==> src/rtl/cpu_pkg.sv <==
// Shared definitions for the store path: store-size encodings, the store FSM
// state type and the alignment rule used to reject stores.
package cpu_pkg;

  typedef enum logic [1:0] {
    SZ_WORD    = 2'd0,
    SZ_HALF    = 2'd1,
    SZ_BYTE    = 2'd2,
    SZ_ILLEGAL = 2'd3
  } store_size_e;

  typedef enum logic [2:0] {
    IDLE  = 3'd0,
    READ  = 3'd1,
    MERGE = 3'd2,
    WRITE = 3'd3,
    DONE  = 3'd4,
    ERR   = 3'd5
  } store_state_e;

  // A store is rejected for an illegal size or an address not aligned to its size.
  function automatic logic store_misaligned(input logic [1:0] size, input logic [1:0] low_addr);
    logic bad;
    bad = 1'b0;
    case (size)
      SZ_WORD:    bad = (low_addr != 2'b00);
      SZ_HALF:    bad = low_addr[0];
      SZ_BYTE:    bad = 1'b0;
      default:    bad = 1'b1;
    endcase
    return bad;
  endfunction

  function automatic logic [31:0] word_align(input logic [31:0] addr);
    return {addr[31:2], 2'b00};
  endfunction

endpackage

==> src/rtl/store_merge.sv <==
// Combinational lane insert: drops the low byte/half of data into the selected
// little-endian lane of the word read back from memory.
module store_merge
  import cpu_pkg::*;
(
  input  logic [31:0] rdata,
  input  logic [31:0] data,
  input  logic [1:0]  size,
  input  logic [1:0]  lane,
  output logic [31:0] merged
);

  always_comb begin
    merged = rdata;
    case (size)
      SZ_HALF: begin
        if (lane[1]) merged[31:16] = data[15:0];
        else         merged[15:0]  = data[15:0];
      end
      SZ_BYTE: begin
        case (lane)
          2'd0:    merged[7:0]   = data[7:0];
          2'd1:    merged[15:8]  = data[7:0];
          2'd2:    merged[23:16] = data[7:0];
          default: merged[31:24] = data[7:0];
        endcase
      end
      default: merged = data;
    endcase
  end

endmodule

==> src/rtl/store_control.sv <==
// Store sequencer: word stores write directly, half/byte stores read the word,
// merge the new lane in and write it back. Reports Done or AlignErr.
module store_control
  import cpu_pkg::*;
#(
  parameter int MEM_RD_LAT = 1
) (
  input  logic        clk,
  input  logic        reset,
  input  logic        start,
  input  logic [1:0]  StoreSize,
  input  logic [31:0] Addr,
  input  logic [31:0] StoreData,
  input  logic [31:0] MemRdata,
  output logic [31:0] MemAddr,
  output logic        MemWr,
  output logic [31:0] MemWdata,
  output logic        Busy,
  output logic        Done,
  output logic        AlignErr
);

  localparam logic [1:0] LAST_RD = 2'(MEM_RD_LAT - 1);

  store_state_e state_q, state_d;
  logic [31:0]  addr_q;
  logic [31:0]  data_q;
  logic [1:0]   size_q;
  logic [31:0]  wdata_q;
  logic [1:0]   rd_cnt_q;
  logic [31:0]  merged;

  store_merge u_merge (
    .rdata  (MemRdata),
    .data   (data_q),
    .size   (size_q),
    .lane   (addr_q[1:0]),
    .merged (merged)
  );

  always_ff @(posedge clk or negedge reset) begin
    if (!reset) begin
      state_q  <= IDLE;
      addr_q   <= '0;
      data_q   <= '0;
      size_q   <= '0;
      wdata_q  <= '0;
      rd_cnt_q <= '0;
    end else begin
      state_q <= state_d;
      if (state_q == IDLE && start) begin
        addr_q  <= Addr;
        data_q  <= StoreData;
        size_q  <= StoreSize;
        wdata_q <= StoreData;
      end
      if (state_q == READ) rd_cnt_q <= rd_cnt_q + 2'd1;
      else                 rd_cnt_q <= '0;
      // Merged word replaces the latched store data; word stores never pass MERGE.
      if (state_q == MERGE) wdata_q <= merged;
    end
  end

  always_comb begin
    state_d = state_q;
    case (state_q)
      IDLE: begin
        if (start) begin
          if (store_misaligned(StoreSize, Addr[1:0])) state_d = ERR;
          else if (StoreSize == SZ_WORD)              state_d = WRITE;
          else                                        state_d = READ;
        end
      end
      READ:    if (rd_cnt_q == LAST_RD) state_d = MERGE;
      MERGE:   state_d = WRITE;
      WRITE:   state_d = DONE;
      DONE:    state_d = IDLE;
      ERR:     state_d = IDLE;
      default: state_d = IDLE;
    endcase
  end

  // Outputs decode from the state register only, so reset clears them at once.
  always_comb begin
    MemAddr  = word_align(addr_q);
    MemWr    = (state_q == WRITE);
    MemWdata = '0;
    if (state_q == WRITE) MemWdata = wdata_q;
    Busy     = (state_q != IDLE);
    Done     = (state_q == DONE);
    AlignErr = (state_q == ERR);
  end

endmodule

==> config.mk <==
export PLATFORM = asap7
export DESIGN_NAME = store_control
export DESIGN_NICKNAME = d
export VERILOG_FILES = /design/src/rtl/cpu_pkg.sv /design/src/rtl/store_merge.sv /design/src/rtl/store_control.sv
export SDC_FILE = /design/constraint.sdc
export NUM_CORES = 1
export LEC_CHECK = 0
export BUFFER_PORTS_ARGS = -buffer_cell BUFx2_ASAP7_75t_R
export CORE_MARGIN = 2
export CORE_UTILIZATION = 35
export CORNER = BC
export CTS_CLUSTER_DIAMETER = 40
export DETAILED_ROUTE_END_ITERATION = 8
export PLACE_DENSITY = 0.63
export SYNTH_ARGS = -nofsm -noshare
export SYNTH_HDL_FRONTEND = slang
export SYNTH_SLANG_ARGS = --single-unit
==> constraint.sdc <==
# times in ps, capacitances in fF
create_clock -name clk -period 210 [get_ports clk]
set_input_delay 42 -clock clk [delete_from_list [all_inputs] [get_ports clk]]
set_output_delay 42 -clock clk [all_outputs]
set_load 3 [all_outputs]
* Word level (Yosys, flattened, before mapping) *
Index checks and enable logic that the tools add are counted.

storage, ports and cells
  register bits = 103
  bits in latches = 0
  RAM bits = 0
  ROM bits = 0
  bits of input ports = 101
  output and inout port bits = 68
  memories kept = 0

cells by class
  $add $sub $neg = 1
  $mul = 0
  divide/modulo/power cells = 0
  magnitude comparators = 0
  equal/unequal tests = 13
  shifts and indexed selects = 0
  mux-type cells = 19
  bitwise operators = 0
  reduce and logical (&&, ||, !) cells = 10

operators with widths
  cell                 number
  $mux 32              3
  $pmux 32 s2          1
  $mux 16              2
  $mux 8               4
  $pmux 3 s4           1
  $mux 3               3
  $eq 2x1->1 const B   3
  $eq 2x2->1 const B   3
  $eq 3x2->1 const B   2
  $eq 3x3->1 const B   2
  $logic_not 2->1      3
  $mux 2               2
  $reduce_bool 2->1    2
  $eq 3x1->1 const B   1
  $logic_not 3->1      1
  $pmux 1 s3           1
  $reduce_bool 3->1    1
  $reduce_or 3->1      1
  $add 2x1->2 const B  1
  $mux 1               2
  $ne 2x1->1 const B   1
  $ne 2x2->1 const B   1
  $reduce_and 2->1     1
  $logic_and 1x1->1    1

* Longest topological paths before layout *
Gate-level depths: netlist of the first run.

  depth after elaboration = 7
  depth in mapped cells = 8

* By module *
A second synthesis of the first run with hierarchy kept.

second synthesis, totals
  cell total of the unflattened synthesis = 739
  area, all modules = 94.785 um2

by module, submodules not included
  module         instances  cells each  area an instance (um2)  seq. area each (um2)
  store_control  1          528         73.396                  39.045
  store_merge    1          211         21.389                  0.000

* Worst setup path after synthesis of the first run *
No wires, ideal clock.

  path type = reg-to-output
  start = reg state_q[1]
  end = out MemWdata[22]
  arrival = 175.4 ps
  path slack = -7.4 ps
  stages on the path, launching flop included = 6
  path buffers = 2
  cell sequence = DFFASRHQNx1 > BUFx2 > NOR2x1 > NAND2x2 > BUFx2 > NOR2x1

between the ends
  cells in the longest elaborated chain, start to end = 2

ends and longest elaborated chain
  what                    RTL line             text
  from (decl)             store_control.sv:25  store_state_e state_q, state_d;
  from (signal assigned)  store_control.sv:50  state_q <= state_d;
  $eq 3x2->1              store_control.sv:88  if (state_q == WRITE) MemWdata = wdata_q;
  $mux 32                 store_control.sv:88
  to (decl)               store_control.sv:17  output logic [31:0] MemWdata,

Every way passes these cells.

* Worst setup path in the final report of the first run *
  start = reg state_q[0]
  end = out MemWdata[25]

Same word-level chain as after synthesis.

==> qor.log, run 1 <==
[status] result of the run finished, violations left
[status] violated checks negative setup slack
[timing] worst-case headroom to the max-slew limit 0.758
[detailed_routing] number of nets with antenna violations after detailed routing 0
[global_routing] Congestion Overflow GR 0
[detailed_routing] detailed router's first-iteration violation count 237
[die] IO Count 169
[pwr] VDD IR max 10.7 mV
[layout] count of fill cells added during filler insertion 1319
[layout] Antenna Cells 0
[die] die area 390 sq um
[pwr] static leakage 53.9 nW
[detailed_routing] post-route DRC violation count 0
[layout] total number of nets in the final design 1021
[timing] final worst path period need 233 ps
[setup_path] critical path class flip-flop to primary output
[clocking] Clk pin slew, worst setup/hold paths 23 ps
[placement] sum of net half-perimeters after detailed placement 1.87 mm
[setup_path] kind of capture point of the worst setup path primary output
[die] standard-cell rows 57
[setup_path] required time of the worst setup path 168 ps
[timing] post-route setup slack -23.3 ps
[die] core footprint 241 sq um
[flow_run] maximum capacitance violations 0
[pwr] Sw Pwr 2.00 mW
[synth] number of library cell types mapped by synthesis 29
[pwr] Final Total Pwr 4.81 mW
[detailed_routing] via total after detailed routing 7130
[pwr] total power density per cell area 43600 mW/mm^2
[synth] instance count of the mapped netlist 657
[pwr] register share of total power 0.306
[pwr] portion of total power attributed to the clock network 0.082
[layout] Area Overhead vs Synth 26.9%
[detailed_routing] vias per cell 6.87
[synth] most area-hungry cell type in the Yosys netlist DFFASRHQNx1
[placement] instance area at placement 104 sq um
[global_routing] global-route wire length before repair 3.61 mm
[detailed_routing] average detailed-routed wire length per instance 2.42 um
[setup_path] arrival time reported for the critical path endpoint 191 ps
[timing] worst slew pin tran 77.4 ps
[timing] number of endpoints failing setup at the final stage 36
[timing] Worst Clk Skew 4.52 ps
[synth] yosys synthesis warning count 1
[clocking] latest clock arrival within the worst-skew pair 52 ps
[timing] RSZ-0062 raised after global routing yes
[synth] proportion of synthesized chip area in sequential cells 0.449
[layout] fraction of layout cells with a size suffix above 1 0.318
[setup_path] Startpoint Class flip-flop
[detailed_routing] post-detailed-routing wire length 2.51 mm
[die] Die H 19.8 um
[clocking] TritonCTS Buffers 9
[global_routing] vias in the first global route 6330
[synth] Mapped Area 86.9 sq um
[clocking] CTS H-tree depth 3
[global_routing] largest net degree at the start of global routing 58
[timing] maximum clock frequency 4290 MHz
[placement] placed cells 991
[pwr] internal power consumption 2.81 mW
[placement] weighted congestion reported at the end of routability-driven placement 0.585
[synth] flop and latch count out of synthesis 103
[placement] post-place setup slack 8.72 ps
[synth] cell types with the largest area share after synthesis DFFASRHQNx1, AO21x1, AND3x1, NOR2x1, BUFx2
[global_routing] global-route total usage across every layer 0.0734
[hold_path] class of the tightest hold or removal check primary input to flip-flop
[layout] post-layout instance count excluding filler cells 1038
[timing] number of hold violations in the final report 0
[setup_path] Max Fanout on Critical Path 7
[clocking] clock tree root buffer cell BUFx4
[timing] final worst-path cycle share 1.11
[detailed_routing] number of detailed-route iterations in the first pass 4
[die] initial standard-cell utilization of the core 0.360
[clocking] number of buffers between clock root and the deepest sink 2
[synth] synthesized area divided by synthesized cell count 0.132 sq um
[placement] IO Port Bufs 166
[synth] Yosys top cell area share 0.449
[pwr] switching part of the total 0.415
[clocking] Clock Sinks 103
[pwr] portion of total power attributed to combinational logic 0.611
[clocking] TritonCTS clock tree done
[timing] fin. max-slew vios 0
[die] Die Width 19.8 um
[layout] area of all placed cells without fillers 110 sq um
## cells in the mapped netlist
| cell | number |
|---|---|
| AND3x1 | 81 |
| XOR2x2 | 2 |
| AO32x1 | 9 |
| TIEHIx1 | 1 |
| TIELOx1 | 1 |
| AO22x1 | 1 |
| DFFASRHQNx1 | 103 |
| OA21x2 | 3 |
| AO21x1 | 142 |
| AND4x1 | 2 |
| INVx1 | 69 |
| AOI21x1 | 9 |
| NAND2x1 | 9 |
| BUFx3 | 4 |
| AO221x1 | 34 |
| BUFx6f | 3 |
| OAI21x1 | 2 |
| OR2x2 | 4 |
| AND2x2 | 19 |
| NOR2x1 | 70 |
| BUFx4f | 1 |
| OR3x1 | 1 |
| OA211x2 | 8 |
| NAND2x2 | 3 |
| AND2x4 | 1 |
| INVx2 | 1 |
| BUFx2 | 72 |
| AND5x1 | 1 |
| OR4x1 | 1 |
## worst paths after layout
path / start / endpoint / slack [ps] / cells past startpoint
max: state_q[0]$_DFFE_PN0P_ / MemWdata[25] / -23 / 6
max reg2reg: state_q[1]$_DFFE_PN0P_ / wdata_q[21]$_DFFE_PN0P_ / 0.9 / 9
min in group asynchronous: reset / addr_q[5]$_DFFE_PN0P_ / 8 / 2
min: StoreData[30] / data_q[30]$_DFFE_PN0P_ / 3 / 2
min reg2reg: data_q[31]$_DFFE_PN0P_ / data_q[31]$_DFFE_PN0P_ / 41 / 1
max in group asynchronous: reset / data_q[15]$_DFFE_PN0P_ / 142 / 3
## power by group through the flow
stage	combinational [mW]	sequential [mW]	clock, mW
floorplan	2.30	1.46	0
detailed placement	2.66	1.49	0
global route	3.07	1.49	0.423
CTS	2.78	1.47	0.401
global placement	2.64	1.49	0
finish	2.94	1.47	0.396
## worst max-delay path, stage by stage (launching register included)
cell and delay [ps]:
DFFASRHQNx1 46, BUFx3 18, NOR2x2 12, NAND2x2 17
BUFx6f 21, NOR2x1 9, BUFx3 16
## stage by stage
step                      setup TNS [ps]  hold WS, ps   util
after floorplan                        0         25.1      -
after global placement                 0         39.9  0.431
after detailed placement               0         39.5  0.431
after CTS                           -662       0.0813  0.446
after global routing                -960         1.09  0.457
final                               -674         3.18  0.457
## placed cells by master, fill, tap and decap left out, types with 2 or more instances in the layout
| cell type | instances |
|---|---|
| AND2x2 | 19 |
| AND3x1 | 80 |
| AND4x1 | 2 |
| AO21x1 | 142 |
| AO221x1 | 34 |
| AO32x1 | 9 |
| AOI21x1 | 9 |
| BUFx2 | 141 |
| BUFx3 | 63 |
| BUFx4 | 11 |
| BUFx6f | 18 |
| BUFx8 | 3 |
| DFFASRHQNx1 | 103 |
| INVx1 | 65 |
| INVx2 | 2 |
| INVx3 | 5 |
| INVx4 | 3 |
| NAND2x1 | 9 |
| NAND2x2 | 3 |
| NOR2x1 | 66 |
| NOR2x2 | 4 |
| OA211x2 | 8 |
| OA21x2 | 3 |
| OAI21x1 | 2 |
| OR2x2 | 4 |
| TIEHIx1 | 103 |
| TIELOx1 | 2 |
| XOR2x2 | 2 |
## registers in the layout, summed over array words and instances, names as in the netlist
name      flops
addr_q       32
data_q       32
wdata_q      32
state_q       3
rd_cnt_q      2
size_q        2
## metal layers
layer  vias up  track usage  routed length (um)
M1        2636            -                   -
M2        3830        0.171                 945
M3         526        0.128                1070
M4         138       0.0286                 303
M5           0       0.0363                 191
M6           0            0                   0
M7           -            0                   0
## logic make-up (layout without fill, tap and decap cells)
| family | Yosys count | count (layout) | share of synthesized area |
|---|---|---|---|
| flops | 103 | 103 | 0.449 |
| buf+inv | 150 | 314 | 0.106 |
| other cells | 2 | 105 | 0.00101 |
| simple gates | 192 | 192 | 0.197 |
| compound gates | 208 | 208 | 0.243 |
| xor+xnor | 2 | 2 | 0.00369 |
## cell type report
cell class	instances	area, sq um	area share
tie cells	105	4.59	0.0417
clock buffers	10	1.09	0.00992
flip-flops and latches	103	39.0	0.354
multi-input cells	402	38.9	0.353
inverters	70	3.18	0.0288
clock inverters	5	0.408	0.00370
repair buffers	229	19.7	0.178
well taps	114	3.32	0.0302
## timing repair
item | CTS | global route
gates resized for setup | 53 | 11
setup endpoints to repair | 36 | 48
pin swaps | 3 | 5
hold buffers | 1 | 5
setup buffers | 8 | 13
endpoints found under the hold margin | 8 | 5
gates cloned | 1 | 4
Power figures use the tool's default switching activity.
==> run 2: changes to the inputs <==
Settings changed: CORE_UTILIZATION 35 to 45, GPL_TIMING_DRIVEN set to 0, PLACE_DENSITY 0.63 to 0.76.
==> qor.log, run 2 (synthesis gave the netlist of run 1 again) <==
[hold_path] worst hold path cell count 2
[global_routing] Congestion Overflow GR 0
[setup_path] critical path class flip-flop to primary output
[timing] fin. max-slew vios 0
[layout] commonest cells after routing, fill and taps aside BUFx2, AO21x1, DFFASRHQNx1, TIEHIx1, AND3x1
[global_routing] global-route total usage across every layer 0.0891
[layout] largest registers in the final layout addr_q: 32 flops, data_q: 32 flops, wdata_q: 32 flops
[pwr] Final Total Pwr 4.92 mW
[setup_path] most prevalent standard cell on the critical path BUFx6f
[detailed_routing] number of nets with antenna violations after detailed routing 0
[die] Die H 17.9 um
[timing] worst-case headroom to the max-slew limit 0.630
[setup_path] list of cells traversed by the critical path BUFx6f -> NOR2x2 -> NAND2x2 -> BUFx6f -> NOR2x1 -> BUFx3
[placement] IO Port Bufs 165
[setup_path] depth of the worst register-to-register path 8
[layout] post-layout instance count excluding filler cells 1064
[setup_path] delay of the slowest cell on the worst path 49 ps
[clocking] TritonCTS clock tree done
[hold_path] class of the tightest hold or removal check primary input to flip-flop
[detailed_routing] via total after detailed routing 7369
[status] result of the run finished, violations left
[detailed_routing] detailed router's first-iteration violation count 264
[layout] total number of nets in the final design 1060
[placement] instance area at placement 107 sq um
[die] core footprint 187 sq um
[timing] number of endpoints failing setup at the final stage 36
[pwr] static leakage 54.9 nW
[timing] setup TNS -882 ps
[clocking] Clock Sinks 103
[placement] placed cells 1027
[placement] weighted congestion reported at the end of routability-driven placement 0.588
[clocking] clock tree root buffer cell BUFx4
[setup_path] end of the worst register-to-register path addr_q[13]$_DFFE_PN0P_
[die] Die Width 17.9 um
[pwr] VDD IR max 9.40 mV
[timing] number of hold violations in the final report 0
[setup_path] slowest stage cell, crit path DFFASRHQNx1
[clocking] TritonCTS Buffers 9
[clocking] latest clock arrival within the worst-skew pair 51 ps
[layout] area of all placed cells without fillers 113 sq um
[global_routing] vias in the first global route 6577
[detailed_routing] number of detailed-route iterations in the first pass 4
[global_routing] largest net degree at the start of global routing 42
[timing] final worst path period need 240 ps
[setup_path] kind of capture point of the worst setup path primary output
[layout] Layout Utilization 0.604
[global_routing] global-route wire length before repair 3.62 mm
[die] IO Count 169
[detailed_routing] post-detailed-routing wire length 2.45 mm
[setup_path] flop-to-flop setup slack 5 ps
[timing] Worst Clk Skew 4.48 ps
[setup_path] startpoint of the worst-slack reg-to-reg timing path state_q[1]$_DFFE_PN0P_
[flow_run] maximum capacitance violations 0
[layout] footprint of the flip-flops and latches 39.0 sq um
[layout] leading cell type in the layout, fill and taps excluded BUFx2
[clocking] number of buffers between clock root and the deepest sink 2
[layout] area of the multi-input gates 39.0 sq um
[layout] Antenna Cells 0
[detailed_routing] post-route DRC violation count 0
[die] initial standard-cell utilization of the core 0.465
[pwr] total power density per cell area 43700 mW/mm^2
[detailed_routing] average detailed-routed wire length per instance 2.30 um
[layout] count of fill cells added during filler insertion 1077
[setup_path] kind of cell adding the most delay to the critical path buffers and inverters
[timing] post-route setup slack -30.4 ps
[placement] sum of net half-perimeters after detailed placement 1.91 mm
[setup_path] Max Fanout on Critical Path 5
[setup_path] arrival time reported for the critical path endpoint 198 ps
[timing] maximum clock frequency 4160 MHz
[die] die area 320 sq um
[layout] fraction of layout cells with a size suffix above 1 0.349
[layout] Area Overhead vs Synth 29.7%
[timing] worst hold slack after final layout 3.59 ps
[clocking] CTS H-tree depth 3
[timing] worst slew pin tran 119 ps
[hold_path] sink of the worst hold path data_q[28]$_DFFE_PN0P_
[detailed_routing] vias per cell 6.93
[setup_path] worst path buffer plus inverter count 3
[placement] post-place setup slack -22.9 ps
[hold_path] Hold Path Origin StoreData[28]
[timing] RSZ-0062 raised after global routing yes
[status] violated checks negative setup slack
[setup_path] Startpoint Class flip-flop
[timing] final worst-path cycle share 1.14
[die] standard-cell rows 50
[clocking] Clk pin slew, worst setup/hold paths 24 ps
[setup_path] required time of the worst setup path 168 ps
[run 2: cell types whose count changed in the layout (fill, tap and decap cells not counted), moves of 3 or more]
| cell | before | now |
|---|---|---|
| BUFx8 | 3 | 0 |
| INVx3 | 5 | 2 |
| INVx5 | 0 | 3 |
| BUFx2 | 141 | 205 |
| BUFx3 | 63 | 38 |
[run 2: worst max-delay path by stage]
| stage | endpoint | slack (ps) | depth (start not counted) | start |
|---|---|---|---|---|
| floorplan | MemWdata[22] | 8 | 5 | state_q[1]$_DFFE_PN0P_ |
| global placement | MemWdata[30] | -21 | 6 | state_q[1]$_DFFE_PN0P_ |
| detailed placement | MemWdata[29] | -23 | 6 | state_q[1]$_DFFE_PN0P_ |
| CTS | MemWdata[28] | -27 | 6 | state_q[1]$_DFFE_PN0P_ |
| global route | MemWdata[13] | -37 | 6 | state_q[1]$_DFFE_PN0P_ |
| finish | MemWdata[13] | -30 | 6 | state_q[1]$_DFFE_PN0P_ |
[run 2: per-layer routing]
layer,global-route usage,wire length (um)
M7,0,0
M4,0.0351,348
M5,0.0464,184
M6,0,0
M2,0.200,845
M3,0.160,1070
[run 2: final cells by class]
| cell class | count | area share |
|---|---|---|
| Buffer | 78 | 0.0591 |
| Sequential cell | 103 | 0.347 |
| Clock inverter | 7 | 0.00802 |
| Inverter | 70 | 0.0277 |
| Tie cell | 105 | 0.0408 |
| Clock buffer | 9 | 0.00815 |
| Tap cell | 100 | 0.0259 |
| Timing Repair Buffer | 189 | 0.137 |
| Multi-Input combinational cell | 403 | 0.346 |
[run 2: report_power, final]
group	leakage, nW	total (mW)	switching [mW]	internal, mW
sequential	11.7	1.46	0.219	1.24
combinational	41.9	3.04	1.55	1.49
clock	1.22	0.413	0.282	0.131
[run 2: timing repair]
action | CTS | global route
hold buffers | 0 | 5
pin swaps | 3 | 3
setup endpoints to repair | 45 | 122
setup buffers | 10 | 4
gates resized for setup | 53 | 23
endpoints found under the hold margin | 0 | 5
gates cloned | 2 | 2
==> run 3: changes to the inputs <==
Settings changed: BUFFER_PORTS_ARGS -buffer_cell BUFx2_ASAP7_75t_R to not set, CORE_UTILIZATION 45 to 35, DONT_BUFFER_PORTS set to 1, PLACE_DENSITY 0.76 to 0.56.
==> qor.log, run 3 (synthesis gave the netlist of run 1 again) <==
[status] result of the run finished, violations left
[status] violated checks negative setup slack
[clocking] Clk pin slew, worst setup/hold paths 23 ps
[die] core footprint 241 sq um
[placement] weighted congestion reported at the end of routability-driven placement 0.579
[detailed_routing] detailed router's first-iteration violation count 234
[detailed_routing] M3 WL 1.14 mm
[flow_run] maximum capacitance violations 0
[layout] area of all placed cells without fillers 105 sq um
[detailed_routing] vias per cell 7.18
[pwr] VDD IR max 8.80 mV
[clocking] number of buffers between clock root and the deepest sink 2
[setup_path] startpoint of the worst-slack reg-to-reg timing path state_q[0]$_DFFE_PN0P_
[die] Die H 19.8 um
[detailed_routing] post-detailed-routing wire length 2.58 mm
[placement] instance area at placement 94.8 sq um
[detailed_routing] sum of routed wire segments on M2 977 um
[timing] RSZ-0062 raised after global routing yes
[placement] sum of net half-perimeters after detailed placement 1.98 mm
[setup_path] critical path class flip-flop to primary output
[clocking] TritonCTS clock tree done
[detailed_routing] post-route DRC violation count 0
[global_routing] global-route wire length before repair 3.77 mm
[timing] setup TNS -515 ps
[setup_path] arrival time reported for the critical path endpoint 186 ps
[detailed_routing] average detailed-routed wire length per instance 2.65 um
[timing] post-route setup slack -18.2 ps
[layout] leading cell type in the layout, fill and taps excluded AO21x1
[layout] Layout Utilization 0.437
[layout] Antenna Cells 0
[timing] fin. max-slew vios 0
[layout] commonest cells after routing, fill and taps aside AO21x1, BUFx2, DFFASRHQNx1, TIEHIx1, INVx1
[timing] number of endpoints failing setup at the final stage 35
[timing] number of hold violations in the final report 0
[pwr] Final Total Pwr 4.76 mW
[die] IO Count 169
[layout] fraction of layout cells with a size suffix above 1 0.296
[setup_path] required time of the worst setup path 168 ps
[layout] count of fill cells added during filler insertion 1292
[timing] worst-case headroom to the max-slew limit 0.540
[timing] final worst-path cycle share 1.09
[timing] Worst Clk Skew 3.81 ps
[setup_path] Startpoint Class flip-flop
[detailed_routing] top layer used by detailed routing M5
[layout] largest registers in the final layout addr_q: 32 flops, data_q: 32 flops, wdata_q: 32 flops
[global_routing] vias in the first global route 6454
[setup_path] kind of capture point of the worst setup path primary output
[detailed_routing] M4 WL post-DR 301 um
[global_routing] largest net degree at the start of global routing 104
[clocking] TritonCTS Buffers 9
[timing] worst slew pin tran 147 ps
[pwr] static leakage 48.4 nW
[setup_path] Critical Path Source state_q[1]$_DFFE_PN0P_
[timing] maximum clock frequency 4380 MHz
[die] die area 390 sq um
[setup_path] Max Fanout on Critical Path 8
[die] Die Width 19.8 um
[die] standard-cell rows 57
[clocking] CTS H-tree depth 3
[layout] total number of nets in the final design 957
[clocking] clock tree root buffer cell BUFx4
[detailed_routing] number of nets with antenna violations after detailed routing 0
[pwr] total power density per cell area 45100 mW/mm^2
[clocking] Clock Sinks 103
[detailed_routing] via total after detailed routing 7000
[layout] Area Overhead vs Synth 21.4%
[detailed_routing] number of detailed-route iterations in the first pass 4
[global_routing] Congestion Overflow GR 0
[hold_path] Hold Path Origin StoreData[20]
[global_routing] global-route total usage across every layer 0.0775
[placement] IO Port Bufs 0
[clocking] latest clock arrival within the worst-skew pair 51 ps
[timing] final worst path period need 228 ps
[die] initial standard-cell utilization of the core 0.360
[hold_path] class of the tightest hold or removal check primary input to flip-flop
==> run 3: worst paths after layout <==
| kind | end | cells past startpoint | slack (ps) |
|---|---|---|---|
| max in group asynchronous | data_q[22]$_DFFE_PN0P_ | 2 | 156 |
| min in group asynchronous | addr_q[27]$_DFFE_PN0P_ | 2 | 10 |
| worst max-delay path | MemWdata[13] | 5 | -18 |
| worst min register to register | data_q[31]$_DFFE_PN0P_ | 1 | 42 |
| worst min-delay path | data_q[20]$_DFFE_PN0P_ | 2 | 3 |
| worst max register to register | wdata_q[0]$_DFFE_PN0P_ | 6 | 7 |
==> run 3: metrics by stage <==
step,setup WS (ps),std cells,hold slack [ps]
after global placement,-9.70,874,33.2
after global routing,-28.2,975,0.112
after floorplan,8.14,760,25.1
final,-18.2,975,3.01
after detailed placement,-12.0,874,33.0
after CTS,-19.4,967,0.613
==> run 3: layer usage <==
| layer | vias to the layer above | track usage |
|---|---|---|
| M1 | 2509 | - |
| M2 | 3859 | 0.175 |
| M3 | 520 | 0.142 |
| M4 | 112 | 0.0335 |
| M5 | 0 | 0.0322 |
| M6 | 0 | 0 |
| M7 | - | 0 |
==> run 3: worst max-delay path: stages, from the launching register on <==
cell and delay, ps:
DFFASRHQNx1 51, BUFx6f 17, NOR2x2 10, NAND2x2 14
BUFx6f 20, NOR2x2 15
==> run 3: report_power, final <==
| group | internal, mW | switching, mW | total, mW |
|---|---|---|---|
| combinational | 1.30 | 1.52 | 2.82 |
| clock | 0.194 | 0.268 | 0.462 |
| sequential | 1.24 | 0.230 | 1.47 |
==> run 3: area by class of cell <==
| class | instances | area [sq um] | share of cell area |
|---|---|---|---|
| buffer | 79 | 6.55 | 0.0621 |
| clock buffer | 12 | 1.50 | 0.0142 |
| clock inverter | 4 | 0.408 | 0.00387 |
| inverter | 70 | 3.11 | 0.0295 |
| multi-input combinational | 402 | 40.1 | 0.381 |
| sequential | 103 | 39.0 | 0.370 |
| tap | 114 | 3.32 | 0.0315 |
| tie | 105 | 4.59 | 0.0436 |
| timing repair buffer | 86 | 6.77 | 0.0642 |
==> run 3: what timing repair did <==
item / CTS / global route
setup buffers: 10 / 1
hold buffers: 67 / 8
cloned: 0 / 0
pin swaps: 3 / 0
endpoints found under the setup margin: 60 / 86
endpoints found under the hold margin: 194 / 12
